`src/rtl/program_loader_if.sv`:
```
// ----------------------------------------------------------------------------
// program_loader_if
//   Groups the signals between the program loader, its byte source and the
//   instruction memory / CPU release lines.
//   Signals:
//     in_valid, in_byte : upstream byte stream (source -> loader)
//     in_ready          : loader can accept a byte (loader -> source)
//     imem_we           : one-cycle instruction-memory write strobe
//     imem_addr         : word address of the write
//     imem_wdata        : 32-bit word to write
//     cpu_run           : CPU may leave reset
//     load_done         : image accepted
//     load_error        : image rejected
//   Modports:
//     slave  : loader side
//     master : source / environment side
// ----------------------------------------------------------------------------
interface program_loader_if #(
    parameter int ADDR_WIDTH = 5
) ();
    logic                  in_valid;
    logic [7:0]            in_byte;
    logic                  in_ready;
    logic                  imem_we;
    logic [ADDR_WIDTH-1:0] imem_addr;
    logic [31:0]           imem_wdata;
    logic                  cpu_run;
    logic                  load_done;
    logic                  load_error;

    modport slave (
        input  in_valid,
        input  in_byte,
        output in_ready,
        output imem_we,
        output imem_addr,
        output imem_wdata,
        output cpu_run,
        output load_done,
        output load_error
    );

    modport master (
        output in_valid,
        output in_byte,
        input  in_ready,
        input  imem_we,
        input  imem_addr,
        input  imem_wdata,
        input  cpu_run,
        input  load_done,
        input  load_error
    );
endinterface

```
`src/rtl/program_loader.sv`:
```
// ----------------------------------------------------------------------------
// program_loader
//   Receives a framed MIPS program image over a byte-wide valid/ready link,
//   writes it word by word into instruction memory and releases the CPU once
//   the trailing XOR checksum matches.
//   Frame: LEN_HI, LEN_LO (word count N), 4N data bytes (big-endian words),
//   one checksum byte = XOR of all data bytes.
//   Ports:
//     clock : single rising-edge clock
//     reset : synchronous, active-high
//     bus   : program_loader_if.slave (stream in, memory write, status out)
//   Parameters:
//     INSTR_MEM_SIZE : instruction memory depth in words (1..65535)
//     ADDR_WIDTH     : word address width, 2**ADDR_WIDTH >= INSTR_MEM_SIZE
// ----------------------------------------------------------------------------
module program_loader #(
    parameter int INSTR_MEM_SIZE = 32,
    parameter int ADDR_WIDTH     = 5
) (
    input  logic              clock,
    input  logic              reset,
    program_loader_if.slave   bus
);

    localparam logic [15:0] MAX_WORDS = 16'(INSTR_MEM_SIZE);

    typedef enum logic [2:0] {
        S_LEN   = 3'd0,
        S_DATA  = 3'd1,
        S_CSUM  = 3'd2,
        S_DONE  = 3'd3,
        S_ERROR = 3'd4
    } state_t;

    state_t                state_q,      state_d;
    logic [1:0]            byte_cnt_q,   byte_cnt_d;
    logic [15:0]           word_cnt_q,   word_cnt_d;
    logic [15:0]           len_q,        len_d;
    logic [7:0]            csum_q,       csum_d;
    logic [23:0]           shift_q,      shift_d;
    logic                  imem_we_q,    imem_we_d;
    logic [ADDR_WIDTH-1:0] imem_addr_q,  imem_addr_d;
    logic [31:0]           imem_wdata_q, imem_wdata_d;

    logic                  accepting;
    logic                  xfer;
    logic [15:0]           len_rx;

    // Ready is combinational on reset so no byte is consumed on a reset edge.
    assign accepting = (state_q == S_LEN) || (state_q == S_DATA) || (state_q == S_CSUM);
    assign xfer      = bus.in_valid && accepting && !reset;
    // Word count as it stands once LEN_LO arrives.
    assign len_rx    = {len_q[15:8], bus.in_byte};

    always_comb begin
        state_d      = state_q;
        byte_cnt_d   = byte_cnt_q;
        word_cnt_d   = word_cnt_q;
        len_d        = len_q;
        csum_d       = csum_q;
        shift_d      = shift_q;
        imem_we_d    = 1'b0;
        imem_addr_d  = imem_addr_q;
        imem_wdata_d = imem_wdata_q;

        if (xfer) begin
            unique case (state_q)
                S_LEN: begin
                    if (byte_cnt_q == 2'd0) begin
                        len_d[15:8] = bus.in_byte;
                        byte_cnt_d  = 2'd1;
                    end else begin
                        len_d      = len_rx;
                        byte_cnt_d = 2'd0;
                        if ((len_rx == 16'd0) || (len_rx > MAX_WORDS)) begin
                            state_d = S_ERROR;
                        end else begin
                            state_d = S_DATA;
                        end
                    end
                end
                S_DATA: begin
                    csum_d = csum_q ^ bus.in_byte;
                    if (byte_cnt_q != 2'd3) begin
                        shift_d    = {shift_q[15:0], bus.in_byte};
                        byte_cnt_d = byte_cnt_q + 2'd1;
                    end else begin
                        // Fourth byte completes the word: issue the write now.
                        imem_we_d    = 1'b1;
                        imem_addr_d  = ADDR_WIDTH'(word_cnt_q);
                        imem_wdata_d = {shift_q, bus.in_byte};
                        byte_cnt_d   = 2'd0;
                        word_cnt_d   = word_cnt_q + 16'd1;
                        if (word_cnt_q == (len_q - 16'd1)) begin
                            state_d = S_CSUM;
                        end
                    end
                end
                S_CSUM: begin
                    if (bus.in_byte == csum_q) begin
                        state_d = S_DONE;
                    end else begin
                        state_d = S_ERROR;
                    end
                end
                default: begin
                    state_d = state_q;
                end
            endcase
        end
    end

    always_ff @(posedge clock) begin
        if (reset) begin
            state_q      <= S_LEN;
            byte_cnt_q   <= '0;
            word_cnt_q   <= '0;
            len_q        <= '0;
            csum_q       <= '0;
            shift_q      <= '0;
            imem_we_q    <= 1'b0;
            imem_addr_q  <= '0;
            imem_wdata_q <= '0;
        end else begin
            state_q      <= state_d;
            byte_cnt_q   <= byte_cnt_d;
            word_cnt_q   <= word_cnt_d;
            len_q        <= len_d;
            csum_q       <= csum_d;
            shift_q      <= shift_d;
            imem_we_q    <= imem_we_d;
            imem_addr_q  <= imem_addr_d;
            imem_wdata_q <= imem_wdata_d;
        end
    end

    assign bus.in_ready   = accepting && !reset;
    assign bus.imem_we    = imem_we_q;
    assign bus.imem_addr  = imem_addr_q;
    assign bus.imem_wdata = imem_wdata_q;
    assign bus.cpu_run    = (state_q == S_DONE);
    assign bus.load_done  = (state_q == S_DONE);
    assign bus.load_error = (state_q == S_ERROR);

endmodule

```
`src/flat_wrapper.sv`:
```
// flat-port wrapper written by rule: the top's interface ports become plain ports
module program_loader_flat 
#(
    parameter int INSTR_MEM_SIZE = 32,
    parameter int ADDR_WIDTH     = 5
)
  (clock, reset, bus_in_valid, bus_in_byte, bus_in_ready, bus_imem_we, bus_imem_addr, bus_imem_wdata, bus_cpu_run, bus_load_done, bus_load_error);
  program_loader_if #(.ADDR_WIDTH(ADDR_WIDTH)) bus_i ();
  input  logic clock;
  input  logic reset;
  input wire logic [$bits(bus_i.in_valid)-1:0] bus_in_valid;
  input wire logic [$bits(bus_i.in_byte)-1:0] bus_in_byte;
  output wire logic [$bits(bus_i.in_ready)-1:0] bus_in_ready;
  output wire logic [$bits(bus_i.imem_we)-1:0] bus_imem_we;
  output wire logic [$bits(bus_i.imem_addr)-1:0] bus_imem_addr;
  output wire logic [$bits(bus_i.imem_wdata)-1:0] bus_imem_wdata;
  output wire logic [$bits(bus_i.cpu_run)-1:0] bus_cpu_run;
  output wire logic [$bits(bus_i.load_done)-1:0] bus_load_done;
  output wire logic [$bits(bus_i.load_error)-1:0] bus_load_error;
  assign bus_i.in_valid = bus_in_valid;
  assign bus_i.in_byte = bus_in_byte;
  assign bus_in_ready = bus_i.in_ready;
  assign bus_imem_we = bus_i.imem_we;
  assign bus_imem_addr = bus_i.imem_addr;
  assign bus_imem_wdata = bus_i.imem_wdata;
  assign bus_cpu_run = bus_i.cpu_run;
  assign bus_load_done = bus_i.load_done;
  assign bus_load_error = bus_i.load_error;
  program_loader #(.INSTR_MEM_SIZE(INSTR_MEM_SIZE), .ADDR_WIDTH(ADDR_WIDTH)) u_core (.clock(clock), .reset(reset), .bus(bus_i));
endmodule
```
`config.mk`:
```
export PLATFORM = asap7
export DESIGN_NAME = program_loader_flat
export DESIGN_NICKNAME = d
export VERILOG_FILES = /design/src/rtl/program_loader_if.sv /design/src/rtl/program_loader.sv /design/src/flat_wrapper.sv
export SDC_FILE = /design/constraint.sdc
export NUM_CORES = 1
export LEC_CHECK = 0
export BUFFER_PORTS_ARGS = -buffer_cell BUFx2_ASAP7_75t_R
export CORE_ASPECT_RATIO = 0.9
export CORE_UTILIZATION = 40
export CORNER = TC
export CTS_CLUSTER_SIZE = 24
export DETAILED_ROUTE_END_ITERATION = 10
export GPL_ROUTABILITY_DRIVEN = 0
export GPL_TIMING_DRIVEN = 1
export SLEW_MARGIN = 20
export SYNTH_ARGS = -nofsm -noshare
export SYNTH_HDL_FRONTEND = slang
export SYNTH_SLANG_ARGS = --single-unit
```
`constraint.sdc`:
```
# times in ps, capacitances in fF
create_clock -name clock -period 320 [get_ports clock]
set_input_delay 16 -clock clock [delete_from_list [all_inputs] [get_ports clock]]
set_output_delay 16 -clock clock [all_outputs]
set_load 10 [all_outputs]
```
# Yosys cells after proc, flatten, opt, wreduce, memory -nomap -nowiden
# Index checks and enable logic that the tools add are counted.
# totals
register_bits	107
out_inout_bits	42
wordCells	59
# classes
add_sub_neg	3
n_lt_le_gt_ge	1
eq_ne	10
muxes	10
bitwise	5
reduce_logical	20
# ops
operator	n
16-bit by 1-bit adder with 16-bit output (second input constant)	1
16-bit equality test	1
16-bit by 6-bit greater-than comparator with 1-bit output (second input constant)	1
16-bit zero test	1
16-bit by 1-bit subtractor with 16-bit output (second input constant)	1
3-bit 2-to-1 mux	5
3-bit AND reduction	4
3-bit case mux with 3 select lines	1
8-bit equality test	1
2-bit inequality test (second input constant)	4
8-bit XOR	1
3-bit by 2-bit equality test with 1-bit output (second input constant)	2
5-bit AND reduction	1
1-bit NOT	4
2-bit case mux with 2 select lines	1
2-bit AND reduction	2
3-bit by 1-bit equality test with 1-bit output (second input constant)	1
3-bit equality test (second input constant)	1
1-bit logical AND	3
3-bit zero test	1
1-bit logical OR	3
3-bit nonzero test	1
3-bit OR reduction	1
2-bit by 1-bit adder with 2-bit output (second input constant)	1
other kinds (5)	6

# Longest topological paths before layout
# Gate-level depths: netlist of run 1.
# depth
depth_word	7
ltp_mapped	9

# Worst setup path after synthesis of run 1
# No wires, ideal clock.
# synth_path
path_type	flip-flop to flip-flop
startpoint	register u_core.len_q[1]
endpoint	register u_core.state_q[0]
arrival_time_ps	348.2
slack_ps	-34.9
path_stages_with_launch	9
period_less_slack_ps	354.9
cell_sequence	DFFHQNx1 > BUFx3 > AND4x2 > AND5x2 > AND5x1 > XNOR2x2 > OR4x1 > OA31x2 > OA211x2
# synth_between
elab_chain_len	4
# synth_rtl
item	line_no	source
start, declared	program_loader.sv:38	logic [15:0] len_q, len_d;
start signal, assigned	program_loader.sv:128	len_q <= len_d;
16-bit by 1-bit subtractor with 16-bit output	program_loader.sv:94	if (word_cnt_q == (len_q - 16'd1)) begin
16-bit equality test	program_loader.sv:94	
2-bit inequality test (no source line)	-	
5-bit AND reduction (no source line)	-	
end signal, assigned	program_loader.sv:125	state_q <= state_d;
end, declared	program_loader.sv:35	state_t state_q, state_d;
# No other way between the ends.
# A chain may end at the register's enable or synchronous reset.

# Worst setup path after layout of run 1
# layout_path
startpoint	register u_core.len_q[2]
endpoint	register u_core.state_q[0]
# Same word-level chain as after synthesis.

==> results of run 1 <==
-- worst reg2reg max path, stage by stage, from the launching register on --
cell and delay [ps]:
DFFHQNx1 60, AND4x2 43, AND5x2 44, AND5x2 39
XNOR2x2 35, OR4x1 36, OA31x2 31, OA211x2 33
-- layout make-up --
| cell class | instances | area, sq um | share of cell area (%) |
|---|---|---|---|
| Tap cell | 94 | 2.74 | 3.24 |
| Timing Repair Buffer | 110 | 9.03 | 10.7 |
| Sequential cell | 107 | 31.2 | 36.9 |
| Clock inverter | 4 | 0.875 | 1.03 |
| Inverter | 70 | 3.08 | 3.63 |
| Clock buffer | 12 | 1.55 | 1.83 |
| Multi-Input combinational cell | 328 | 36.2 | 42.8 |
-- synth_stat cells (all sizes together) --
cell type	n	share of area [%]
DFFHQN	107	42
OA211	80	13
INV	70	4.2
NAND2	53	6.3
BUF	45	4.6
OR2	25	3.0
XNOR2	25	5.5
AND3	24	2.9
AO21	21	2.5
AOI21	13	2.1
OA21	13	1.8
OR3	11	1.3
XOR2	9	2.0
NOR2	8	0.95
OR5	8	1.3
AND2	7	0.91
OR4	7	0.97
OAI21	5	0.79
AND4	4	0.57
AND5	3	0.71
AO221	2	0.40
AOI211	2	0.48
MAJ	2	0.36
NAND3	2	0.44
AOI221	1	0.28
NOR3	1	0.22
OA31	1	0.30
OAI22	1	0.20
-- metrics by stage --
stage	std cells	area, sq um	TNS (ps)
2_1_floorplan	550	73.6	-152
3_3_place_gp	699	81.1	0
3_5_place_dp	699	81.1	0
4_1_cts	724	84.5	-1.20
5_1_grt	725	84.7	-20.2
6_report	725	84.7	-3.69
-- repair_timing --
action	in CTS	in global routing
setup buffers	0	1
endpoints found under the hold margin	30	0
setup endpoints to repair	2	4
resized for setup	2	2
pin swaps	1	5
hold buffers	9	0
-- routing by layer --
layer	vias to the layer above	routed length (um)	part of all wire (%)
M7	-	0	0
M6	0	0	0
M5	0	31	2.2
M4	33	128	9.3
M3	213	619	45
M2	2694	597	43
M1	2011	-	-
-- power by group --
part	internal [mW]	total (mW)	switching, mW
clock network	0.100	0.242	0.141
registers	0.404	0.410	0.00556
logic	0.0588	0.111	0.0518
-- cell families after synthesis --
group / after synthesis / share of synthesized area (%)
compound gates: 139 / 21.5
flops: 107 / 42.4
buf+inv: 115 / 8.76
xor+xnor: 34 / 7.45
simple gates: 153 / 19.5
fa+ha+maj: 2 / 0.357
-- flip-flops by register name, summed over array words and instances (netlist names) --
name	flops
u_core.byte_cnt_q	2
u_core.bus.imem_addr	5
u_core.word_cnt_q	16
u_core.csum_q	8
u_core.bus.imem_wdata	32
u_core.shift_q	24
u_core.bus.imem_we	1
u_core.len_q	16
u_core.state_q	3
-- final timing paths --
| path | from | to | slack [ps] | cells after the start |
|---|---|---|---|---|
| max reg2reg | u_core.len_q[2] | u_core.state_q[0] | -4 | 7 |
| min | bus_in_byte[3] | u_core.csum_q[3] | 4 | 4 |
| max | u_core.len_q[2] | u_core.state_q[0] | -4 | 7 |
| min reg2reg | u_core.word_cnt_q[11] | u_core.word_cnt_q[11] | 70 | 2 |
==> summary by stage, run 1 <==
Cells and area
The repair_antennas step left the layout with diodes totalling 0. The most common cell after layout, fill and taps aside is DFFHQNx1. The top cell types in the final layout, fill and taps aside, are 107 x DFFHQNx1, 80 x OA211x2, 69 x INVx1, 62 x BUFx2, 53 x NAND2x1.

Cells with a size suffix above 1 make up 46.4% of the layout. The number of nets in the final layout is 637. The layout has 875 filler cells. The core occupancy in the finished layout is 46.8%. Compared with the post-synthesis result, the final layout area differs by 15.1%.

Power and ir drop
In this run the static leakage power is 87.7 nW. The worst-case IR drop observed on VDD is 3.14 mV. The power per cell area is 9000 nW/um^2. Overall power consumption after layout is estimated at 0.762 mW.

Floorplanning
The number of standard-cell rows in the floorplan is 47. The I/O pin count is 53. The area of the core is 181 sq um. The die width is 16.3 um. The starting utilization of the core area is 40.7%.

The full die area is 242 sq um. The height of the die is 14.9 um.

Timing
The final-report max-slew violation count is 0. The number of failing hold endpoints at the final stage was 0. For the pin with the worst max-slew slack, the measured transition is 138 ps. Setup repair after global routing could not meet its margin everywhere. The share of the clock period used by the worst path after layout is 101%. The least setup slack across all paths after layout is -3.69 ps. The number of endpoints failing setup at the final stage is 1. For this run, the top clock speed supported by timing is 3090 MHz. The minimum period implied by the final worst setup slack is 324 ps. The clock skew is 4.79 ps. The normalized max-slew margin is 57.0%. Hold is met by 3.59 ps.

Critical path
The slowest stage of the critical path is the DFFHQNx1 cell. The cell seen most often among critical-path stages is AND5x2. Walking the worst path, the cells encountered are AND4x2 -> AND5x2 -> AND5x2 -> XNOR2x2 -> OR4x1 -> OA31x2 -> OA211x2. The critical path data arrival time is 389 ps. The data required time of the worst path is 386 ps. STA classifies the critical path endpoint as a flip-flop. The delay contributed by the slowest stage of the critical path is 60 ps. The startpoint-to-endpoint class of the critical path is reg -> reg. The number of buffers and inverters on the critical path is 0.

The sort of element at the start of the critical path is a flip-flop. The maximum fanout encountered on the critical timing path is 5. In this design, the largest share of critical-path delay is due to simple AND/OR/NAND/NOR gates.

Yosys
The mapped netlist covers 73.5 sq um. The net count after synthesis is 561. The number of synthesized register bits is 107.

A synthesized cell averages 0.134 sq um. The count of distinct cell types in the synthesized netlist is 35. For this run, the number of Yosys warnings is 1. In the synthesized netlist, the number of instances is 550. The sequential-to-total area share from yosys stat is 42.4%.

Drt
For this block, the initial DRC count from the detailed router was 151. The per-cell routed wire length is 1.90 um. The total vias in the final route is 4951. The number of nets with antenna violations after detailed routing is 0. The aggregate routed wire length is 1380 um. For this run, design rule violations remaining after detail routing come to 0. The via density per instance is 6.83.

The number of optimization iterations in the first detailed-route pass is 4.

GRT
The layer carrying the most global-route usage is M2. The wire length of the first global-routing pass is 2230 um. In the global route stage, M3 resource usage came out at 12.8%. Entering global routing, the biggest net connects 64 pins. The remaining global-route overflow is 0.

The via count of the first global-routing pass is 4639. In the global route stage, M4 resource usage came out at 2.90%. The M2 layer usage reported by global route is 17.3%.

The overall fraction of global-route tracks in use is 7.09%.

Worst hold path
The path type of the worst min-delay path is in -> reg.

Flow run
Max-cap violations in this run came to 0.

Clock tree
TritonCTS built the clock tree. At the later pin of the worst-skew pair, clock insertion delay measures 69 ps. The tree built by TritonCTS fans out to 107 sinks. The number of buffers created by CTS is 9.

The tree is rooted in a BUFx4. The clock tree buffer depth is 2. The level count of the clock H-tree is 3. The clock-pin slew on the worst setup and hold paths is 32 ps.

Placed design
The count of buffers from port buffering is 52. The worst slack at placement is 2.05 ps. After legalization and detailed placement, the total HPWL measured 984 um.

Status
The flow ran to the end, but the final reports show violations. The checks that failed: negative setup slack.
(Power assumes the default switching activity.)
==> run 2: changes to the inputs <==
Settings changed: CORE_UTILIZATION 40 to 54, PLACE_DENSITY set to 0.78.
==> run 2 against run 1 <==
Effect of this change:
- the flow still finishes with violations (negative setup slack)
- critical endpoint unchanged
- sequential cell count did not move
- worst hold slack better by 4.7 ps
- via count grew 0.59%
- register-to-register slack lost 3 ps
- largest cell class unchanged
- cell area decreased by 2.6%
- critical path type unchanged
- routed wire length is 3.5% lower
- largest power group unchanged
- first-iteration DRC count decreased by 11%
==> summary by stage, run 2 (same netlist as run 1, synthesis figures left out) <==
Status
The run finished, with violations left. The checks that failed: negative setup slack.

Floorplanning
The number of standard-cell rows in the floorplan is 40 (-15%). The area of the core is 132 sq um (-27%). The starting utilization of the core area is 55.6% (+15 points).

The I/O pin count is 53 (unchanged). The die width is 14.3 um (-12%). The height of the die was 13.1 um (-12%).

The full die area is 187 sq um (-23%).

GRT
The remaining global-route overflow is 0 (unchanged). The wire length of the first global-routing pass was 2170 um (-2.6%). The via count of the first global-routing pass is 4653 (+0.30%). The overall fraction of global-route tracks in use was 8.99% (+1.9 points). The pin count of the biggest net entering global routing is 61 (-4.7%).

Timing
The minimum period implied by the final worst setup slack is 327 ps (+2.83 ps). The final-report max-slew violation count came to 0 (unchanged). The least setup slack across all paths after layout is -6.51 ps (-2.83 ps). The number of endpoints failing setup at the final stage is 3 (+2). The number of failing hold endpoints at the final stage was 0 (unchanged). The clock skew is 4.78 ps (-0.00849 ps). Setup repair after global routing could not meet its margin everywhere. The maximum achievable frequency came to 3060 MHz (-0.87%). The actual slew at the worst max-slew pin came to 124 ps (-13.4 ps).

The normalized max-slew margin is 61.2% (+4.2 points). The share of the clock period used by the worst path after layout is 102% (+0.88 points).

Clock tree
The level count of the clock H-tree is 3 (unchanged). The clock tree buffer depth is 2 (unchanged). The total number of clock tree sinks is 107 (unchanged). TritonCTS built the clock tree. The clock-pin slew on the worst setup and hold paths is 33 ps (about the same).

The later-pin clock latency in the skew report is 69 ps (about the same). The clock tree root buffer cell is BUFx4. The number of buffers inserted to repair setup after CTS was 0 (unchanged). The number of buffers created by CTS came to 9 (unchanged).

Critical path
The worst setup slack for register-to-register paths came to -7 ps (-3 ps). The delay contributed by the slowest stage of the critical path is 61 ps (about the same). The maximum fanout encountered on the critical timing path is 5 (unchanged).

The source of the worst register-to-register timing path is u_core.len_q[3]. The endpoint class of the critical path is a flip-flop. The signal on the critical path passes through AND4x2 -> AND5x2 -> AND5x1 -> XNOR2x2 -> OR4x1 -> OA31x2 -> OA211x2. The worst setup path startpoint is u_core.len_q[3]. STA classifies the critical path startpoint as a flip-flop.

The startpoint-to-endpoint class of the critical path is reg -> reg. The data required time of the worst path is 385 ps (about the same). In this run the worst setup path terminates at u_core.state_q[0]. The critical path data arrival time is 392 ps (+2 ps). On the critical path, the stage with the largest delay is an instance of DFFHQNx1. The end of the worst register-to-register path is u_core.state_q[0].

The worst-case reg-to-reg path depth was 7 (unchanged).

Drt
The number of DRC violations after detailed-routing iteration 0 is 135 (-11%). The via density per instance was 7.10 (+4.0%). The number of nets with antenna violations after detailed routing is 0 (unchanged). The per-cell routed wire length is 1.90 um (-0.18%). The DRC violation count after routing was 0 (unchanged). The total vias in the final route is 4980 (+0.59%). The aggregate routed wire length was 1330 um (-3.5%).

The number of optimization iterations in the first detailed-route pass was 4 (unchanged).

Cells and area
The number of nets in the final layout is 627 (-1.6%). The layout overhead on the synthesized area is 12.2%. The summed area of non-filler cells in the final layout was 82.5 sq um (-2.6%). The top cell types in the final layout, fill and taps aside, are 107 x DFFHQNx1, 80 x OA211x2, 69 x INVx1, 64 x BUFx2, 53 x NAND2x1. The flip-flop count of the largest register after layout is 32 (unchanged). The fraction of layout instances using a drive strength above 1 is 45.6% (-0.86 points). The number of standard cells in the final layout excluding fillers is 701 (-3.3%).

The antenna cell count is 0 (unchanged). The most common cell after layout, fill and taps aside is DFFHQNx1.

Power and ir drop
The total internal power is 0.538 mW (-4.5%). The fraction of power consumed by combinational cells was 14.5% (about the same). The cell leakage power came to 85.3 nW (-2.8%). The register share of total power was 55.8% (+2.0 points). The maximum vdd ir drop is 3.11 mV (-0.78%). The net load switching power is 0.196 mW (-1.2%). The switching share of power is 26.8% (+0.65 points). The clock share of power is 29.7% (-2.0 points). The power per cell area was 8900 nW/um^2 (-1.1%). The power consumption was 0.734 mW (-3.6%).

Worst hold path
The path type of the worst min-delay path is in -> reg.

Placed design
The count of buffers from port buffering came to 52 (unchanged). The total half-perimeter wirelength after legalization and detailed placement is 945 um (-3.9%). The placed cell count is 674 (-3.6%). The post-place instance area is 79.7 sq um (-1.8%).

Flow run
The total of max-cap violations was 0 (unchanged).
## run 2: per-stage QoR
stage	util, %	setup TNS [ps]	hold WS (ps)	setup WS (ps)
floorplan	-	-152	42.3	-28.8
global placement	60.2	-2.40	47.5	-2.40
detailed placement	60.2	-5.46	48.0	-4.85
CTS	62.2	-4.48	6.33	-4.48
global route	62.3	-23.9	3.37	-9.50
finish	62.3	-8.94	8.26	-6.51
## run 2: repair_timing
item	CTS	global route
setup endpoints to repair	4	11
hold endpoints to repair	38	0
resized for setup	3	5
pin swaps	0	1
hold buffers	11	0
## run 2: worst max-delay path: cells and delay by family (launching register included)
family	cells	cell delay, ps
compound gates	2	64
flops	1	61
xor+xnor	1	36
simple gates	4	161
## run 2: final cells by class
cell class	count	area, sq um
multi-input cells	328	36.0
flip-flops and latches	107	31.2
inverters	70	3.08
fillers	679	49.9
clock buffers	11	1.20
well taps	80	2.33
clock inverters	5	0.554
repair buffers	100	8.09
## run 2: how the worst min path moves through the flow
stage	depth (start not counted)	to	start
after floorplan	2	u_core.state_q[2]	reset
after CTS	3	u_core.shift_q[7]	bus_in_byte[7]
after detailed placement	2	u_core.state_q[2]	reset
after global routing	3	u_core.shift_q[7]	bus_in_byte[7]
after global placement	2	u_core.state_q[2]	reset
final	3	u_core.shift_q[7]	bus_in_byte[7]
## run 2: power by group through the flow
stage                     Combinational [mW]  Sequential [mW]  Clock (mW)
final                                  0.107            0.410       0.218
after global routing                   0.111            0.410       0.231
after CTS                              0.107            0.410       0.219
after detailed placement               0.103            0.428           0
after global placement                 0.101            0.427           0
after floorplan                       0.0844            0.429           0
## run 2: layer usage
layer | routed length, um | track usage, % | vias up
M2 | 549 | 21.6 | 2687
M4 | 143 | 2.82 | 33
M1 | - | - | 1990
M3 | 605 | 17.0 | 270
M6 | 0 | 0 | 0
M5 | 31 | 2.48 | 0
M7 | 0 | 0 | -
==> run 3: changes to the inputs <==
Settings changed: CORE_MARGIN set to 1, GPL_TIMING_DRIVEN 1 to 0.
==> run 3 against run 2 <==
Effect of this change:
- the run still ends with negative setup slack unresolved
- sequential share of layout area fell by 0.77 points
- utilization increased by 1.3 points
- die area did not move
- combinational power barely moved
- first-iteration DRC count down 20%
- total power increased by 3.6%
- non-clock buffer count is 22 higher
- critical path depth is the same
- maximum frequency decreased by 3.9%
- final cell count is 3.1% higher
- clock skew down 0.061 ps
- clock-buffer cell count grew 2
==> summary by stage, run 3 (same netlist as run 1, synthesis figures left out) <==
Status
The flow ran to the end, but the final reports show violations. The final reports fail on negative setup slack.

Cells and area
The flip-flop count of the largest register after layout is 32 (unchanged). The area growth from synthesis to layout is 14.5%. The number of standard cells in the final layout excluding fillers is 723 (+3.1%). The summed area of non-filler cells in the final layout is 84.2 sq um (+2.1%). The antenna cell count was 0 (unchanged). The core occupancy in the finished layout came to 63.6% (+1.3 points). In the layout the commonest cells are 107 x DFFHQNx1, 94 x BUFx2, 80 x OA211x2, 70 x INVx1, 53 x NAND2x1. The number of nets in the final layout is 649 (+3.5%).

The most common cell after layout, fill and taps aside is DFFHQNx1. The fraction of layout instances using a drive strength above 1 is 47.0% (+1.4 points).

Timing
The least setup slack across all paths after layout is -19.7 ps (-13.2 ps). The share of the clock period used by the worst path after layout is 106% (+4.1 points). Setup repair after global routing could not meet its margin everywhere. The maximum achievable frequency is 2940 MHz (-3.9%). The number of endpoints failing setup at the final stage is 4 (+1).

The number of failing hold endpoints at the final stage is 0 (unchanged). The minimum period implied by the final worst setup slack is 340 ps (+13.2 ps). The actual slew at the worst max-slew pin is 67.6 ps (-56.7 ps). The final-report max-slew violation count was 0 (unchanged). The normalized max-slew margin was 78.9% (+18 points).

The summed negative setup slack over all endpoints was -53.0 ps (-44.0 ps). The clock skew was 4.72 ps (-0.0610 ps).

Drt
The sum of M4 wire segment lengths after detailed routing is 138 um (-3.5%). The DRC violation count after routing came to 0 (unchanged). The per-cell routed wire length came to 1.98 um (+4.5%). The routed length on M3 was 676 um (+12%). The total vias in the final route was 5115 (+2.7%). The number of DRC violations after detailed-routing iteration 0 is 108 (-20%).

The via density per instance was 7.07 (-0.41%). The aggregate routed wire length is 1430 um (+7.7%). The M2 layer wirelength in the final routing is 584 um (+6.4%). The number of optimization iterations in the first detailed-route pass was 3 (-1). The number of nets with antenna violations after detailed routing is 0 (unchanged).

Critical path
Walking the worst path, the cells encountered are AND4x2 -> AND5x2 -> AND5x1 -> XNOR2x2 -> OR4x1 -> OA31x2 -> OA211x2. The critical path data arrival time is 406 ps (+14 ps). The worst setup path is captured at a flip-flop. The delay contributed by the slowest stage of the critical path is 64 ps (+3 ps). The worst setup path is of the reg -> reg kind. The worst setup path is launched from a flip-flop. The maximum fanout encountered on the critical timing path is 5 (unchanged). The data required time of the worst path is 386 ps (about the same).

The cell type of the slowest stage on the worst timing path is DFFHQNx1.

Clock tree
The number of buffers created by CTS is 9 (unchanged). The level count of the clock H-tree came to 3 (unchanged). The clock tree from TritonCTS is done. The clock tree buffer depth came to 2 (unchanged). The clock tree root buffer cell is BUFx4. The clock-pin slew on the worst setup and hold paths is 30 ps (-2 ps). The later-pin clock latency in the skew report came to 68 ps (about the same). The total number of clock tree sinks is 107 (unchanged).

GRT
The M2 layer usage reported by global route came to 22.5% (+0.86 points). The overall fraction of global-route tracks in use is 9.68% (+0.70 points). The wire length of the first global-routing pass came to 2310 um (+6.4%). The remaining global-route overflow is 0 (unchanged). The pin count of the biggest net entering global routing is 18 (-70%).

The global routing M4 resource utilization is 3.16% (+0.33 points). The fraction of M3 tracks used by global routing is 18.9% (+1.9 points). The via count of the first global-routing pass was 4716 (+1.4%). The layer carrying the most global-route usage is M2.

Worst hold path
The path type of the worst min-delay path is in -> reg.

Floorplanning
The full die area came to 187 sq um (unchanged). The number of standard-cell rows in the floorplan is 40 (unchanged). The die width is 14.3 um (unchanged). The area of the core was 132 sq um (unchanged). The starting utilization of the core area came to 55.6% (unchanged).

The I/O pin count is 53 (unchanged). The height of the die is 13.1 um (unchanged).

Placed design
The post-place instance area is 79.0 sq um (-0.86%). The placed cell count came to 673 (-0.15%). The total half-perimeter wirelength after legalization and detailed placement is 1030 um (+9.5%). The count of buffers from port buffering is 43 (-17%).

Power and ir drop
The maximum vdd ir drop is 3.02 mV (-3.0%). The cell leakage power is 87.2 nW (+2.3%). The power per cell area came to 9030 nW/um^2 (+1.5%).

Flow run
The total of max-cap violations was 0 (unchanged).
## run 3: layout make-up
cell class                 instances  area (sq um)
buffer                            41          3.08
clock buffer                      13          1.75
clock inverter                     3         0.496
fill                             673          48.2
inverter                          70          3.06
multi-input combinational        328          36.0
sequential                       107          31.2
tap                               80          2.33
timing repair buffer              81          6.30
## run 3: repair_timing
action,4_1_cts,5_1_grt
endpoints found under the setup margin,52,21
hold endpoints to repair,38,0
pin swaps,7,4
hold buffers,11,0
setup buffers,16,11
gates resized for setup,2,1
## run 3: power breakdown
| part | total, mW | switching [mW] | internal [mW] |
|---|---|---|---|
| clock | 0.244 | 0.134 | 0.109 |
| sequential | 0.412 | 0.00730 | 0.404 |
| combinational | 0.105 | 0.0497 | 0.0555 |
| total | 0.761 | 0.191 | 0.569 |
## run 3: routing by layer
layer  vias up  share of wire [%]
M6           0                  0
M1        2037                  -
M7           -                  0
M5           0                2.3
M3         286                 47
M4          37                9.6
M2        2755                 41
## run 3: worst paths after layout
path         cells after the start                 start  slack (ps)                    to
max                              7       u_core.len_q[3]         -20     u_core.state_q[0]
min                              4        bus_in_byte[6]           8      u_core.csum_q[6]
max reg2reg                      7       u_core.len_q[3]         -20     u_core.state_q[0]
min reg2reg                      1  u_core.word_cnt_q[7]          61  u_core.word_cnt_q[7]
## run 3: metrics by stage
stage	total power [mW]	setup WS, ps	hold slack, ps
finish	0.761	-19.7	8.08
detailed placement	0.525	-51.3	52.1
CTS	0.760	-15.9	5.79
global placement	0.524	-48.3	52.2
global route	0.778	-22.5	5.22
floorplan	0.514	-28.8	42.3
## run 3: critical path: cells and delay by family (launching register included)
family,cells,cell delay [ps]
XOR/XNOR,1,36
AO/OA/AOI/OAI,2,64
flip-flops,1,64
AND/OR/NAND/NOR,4,173
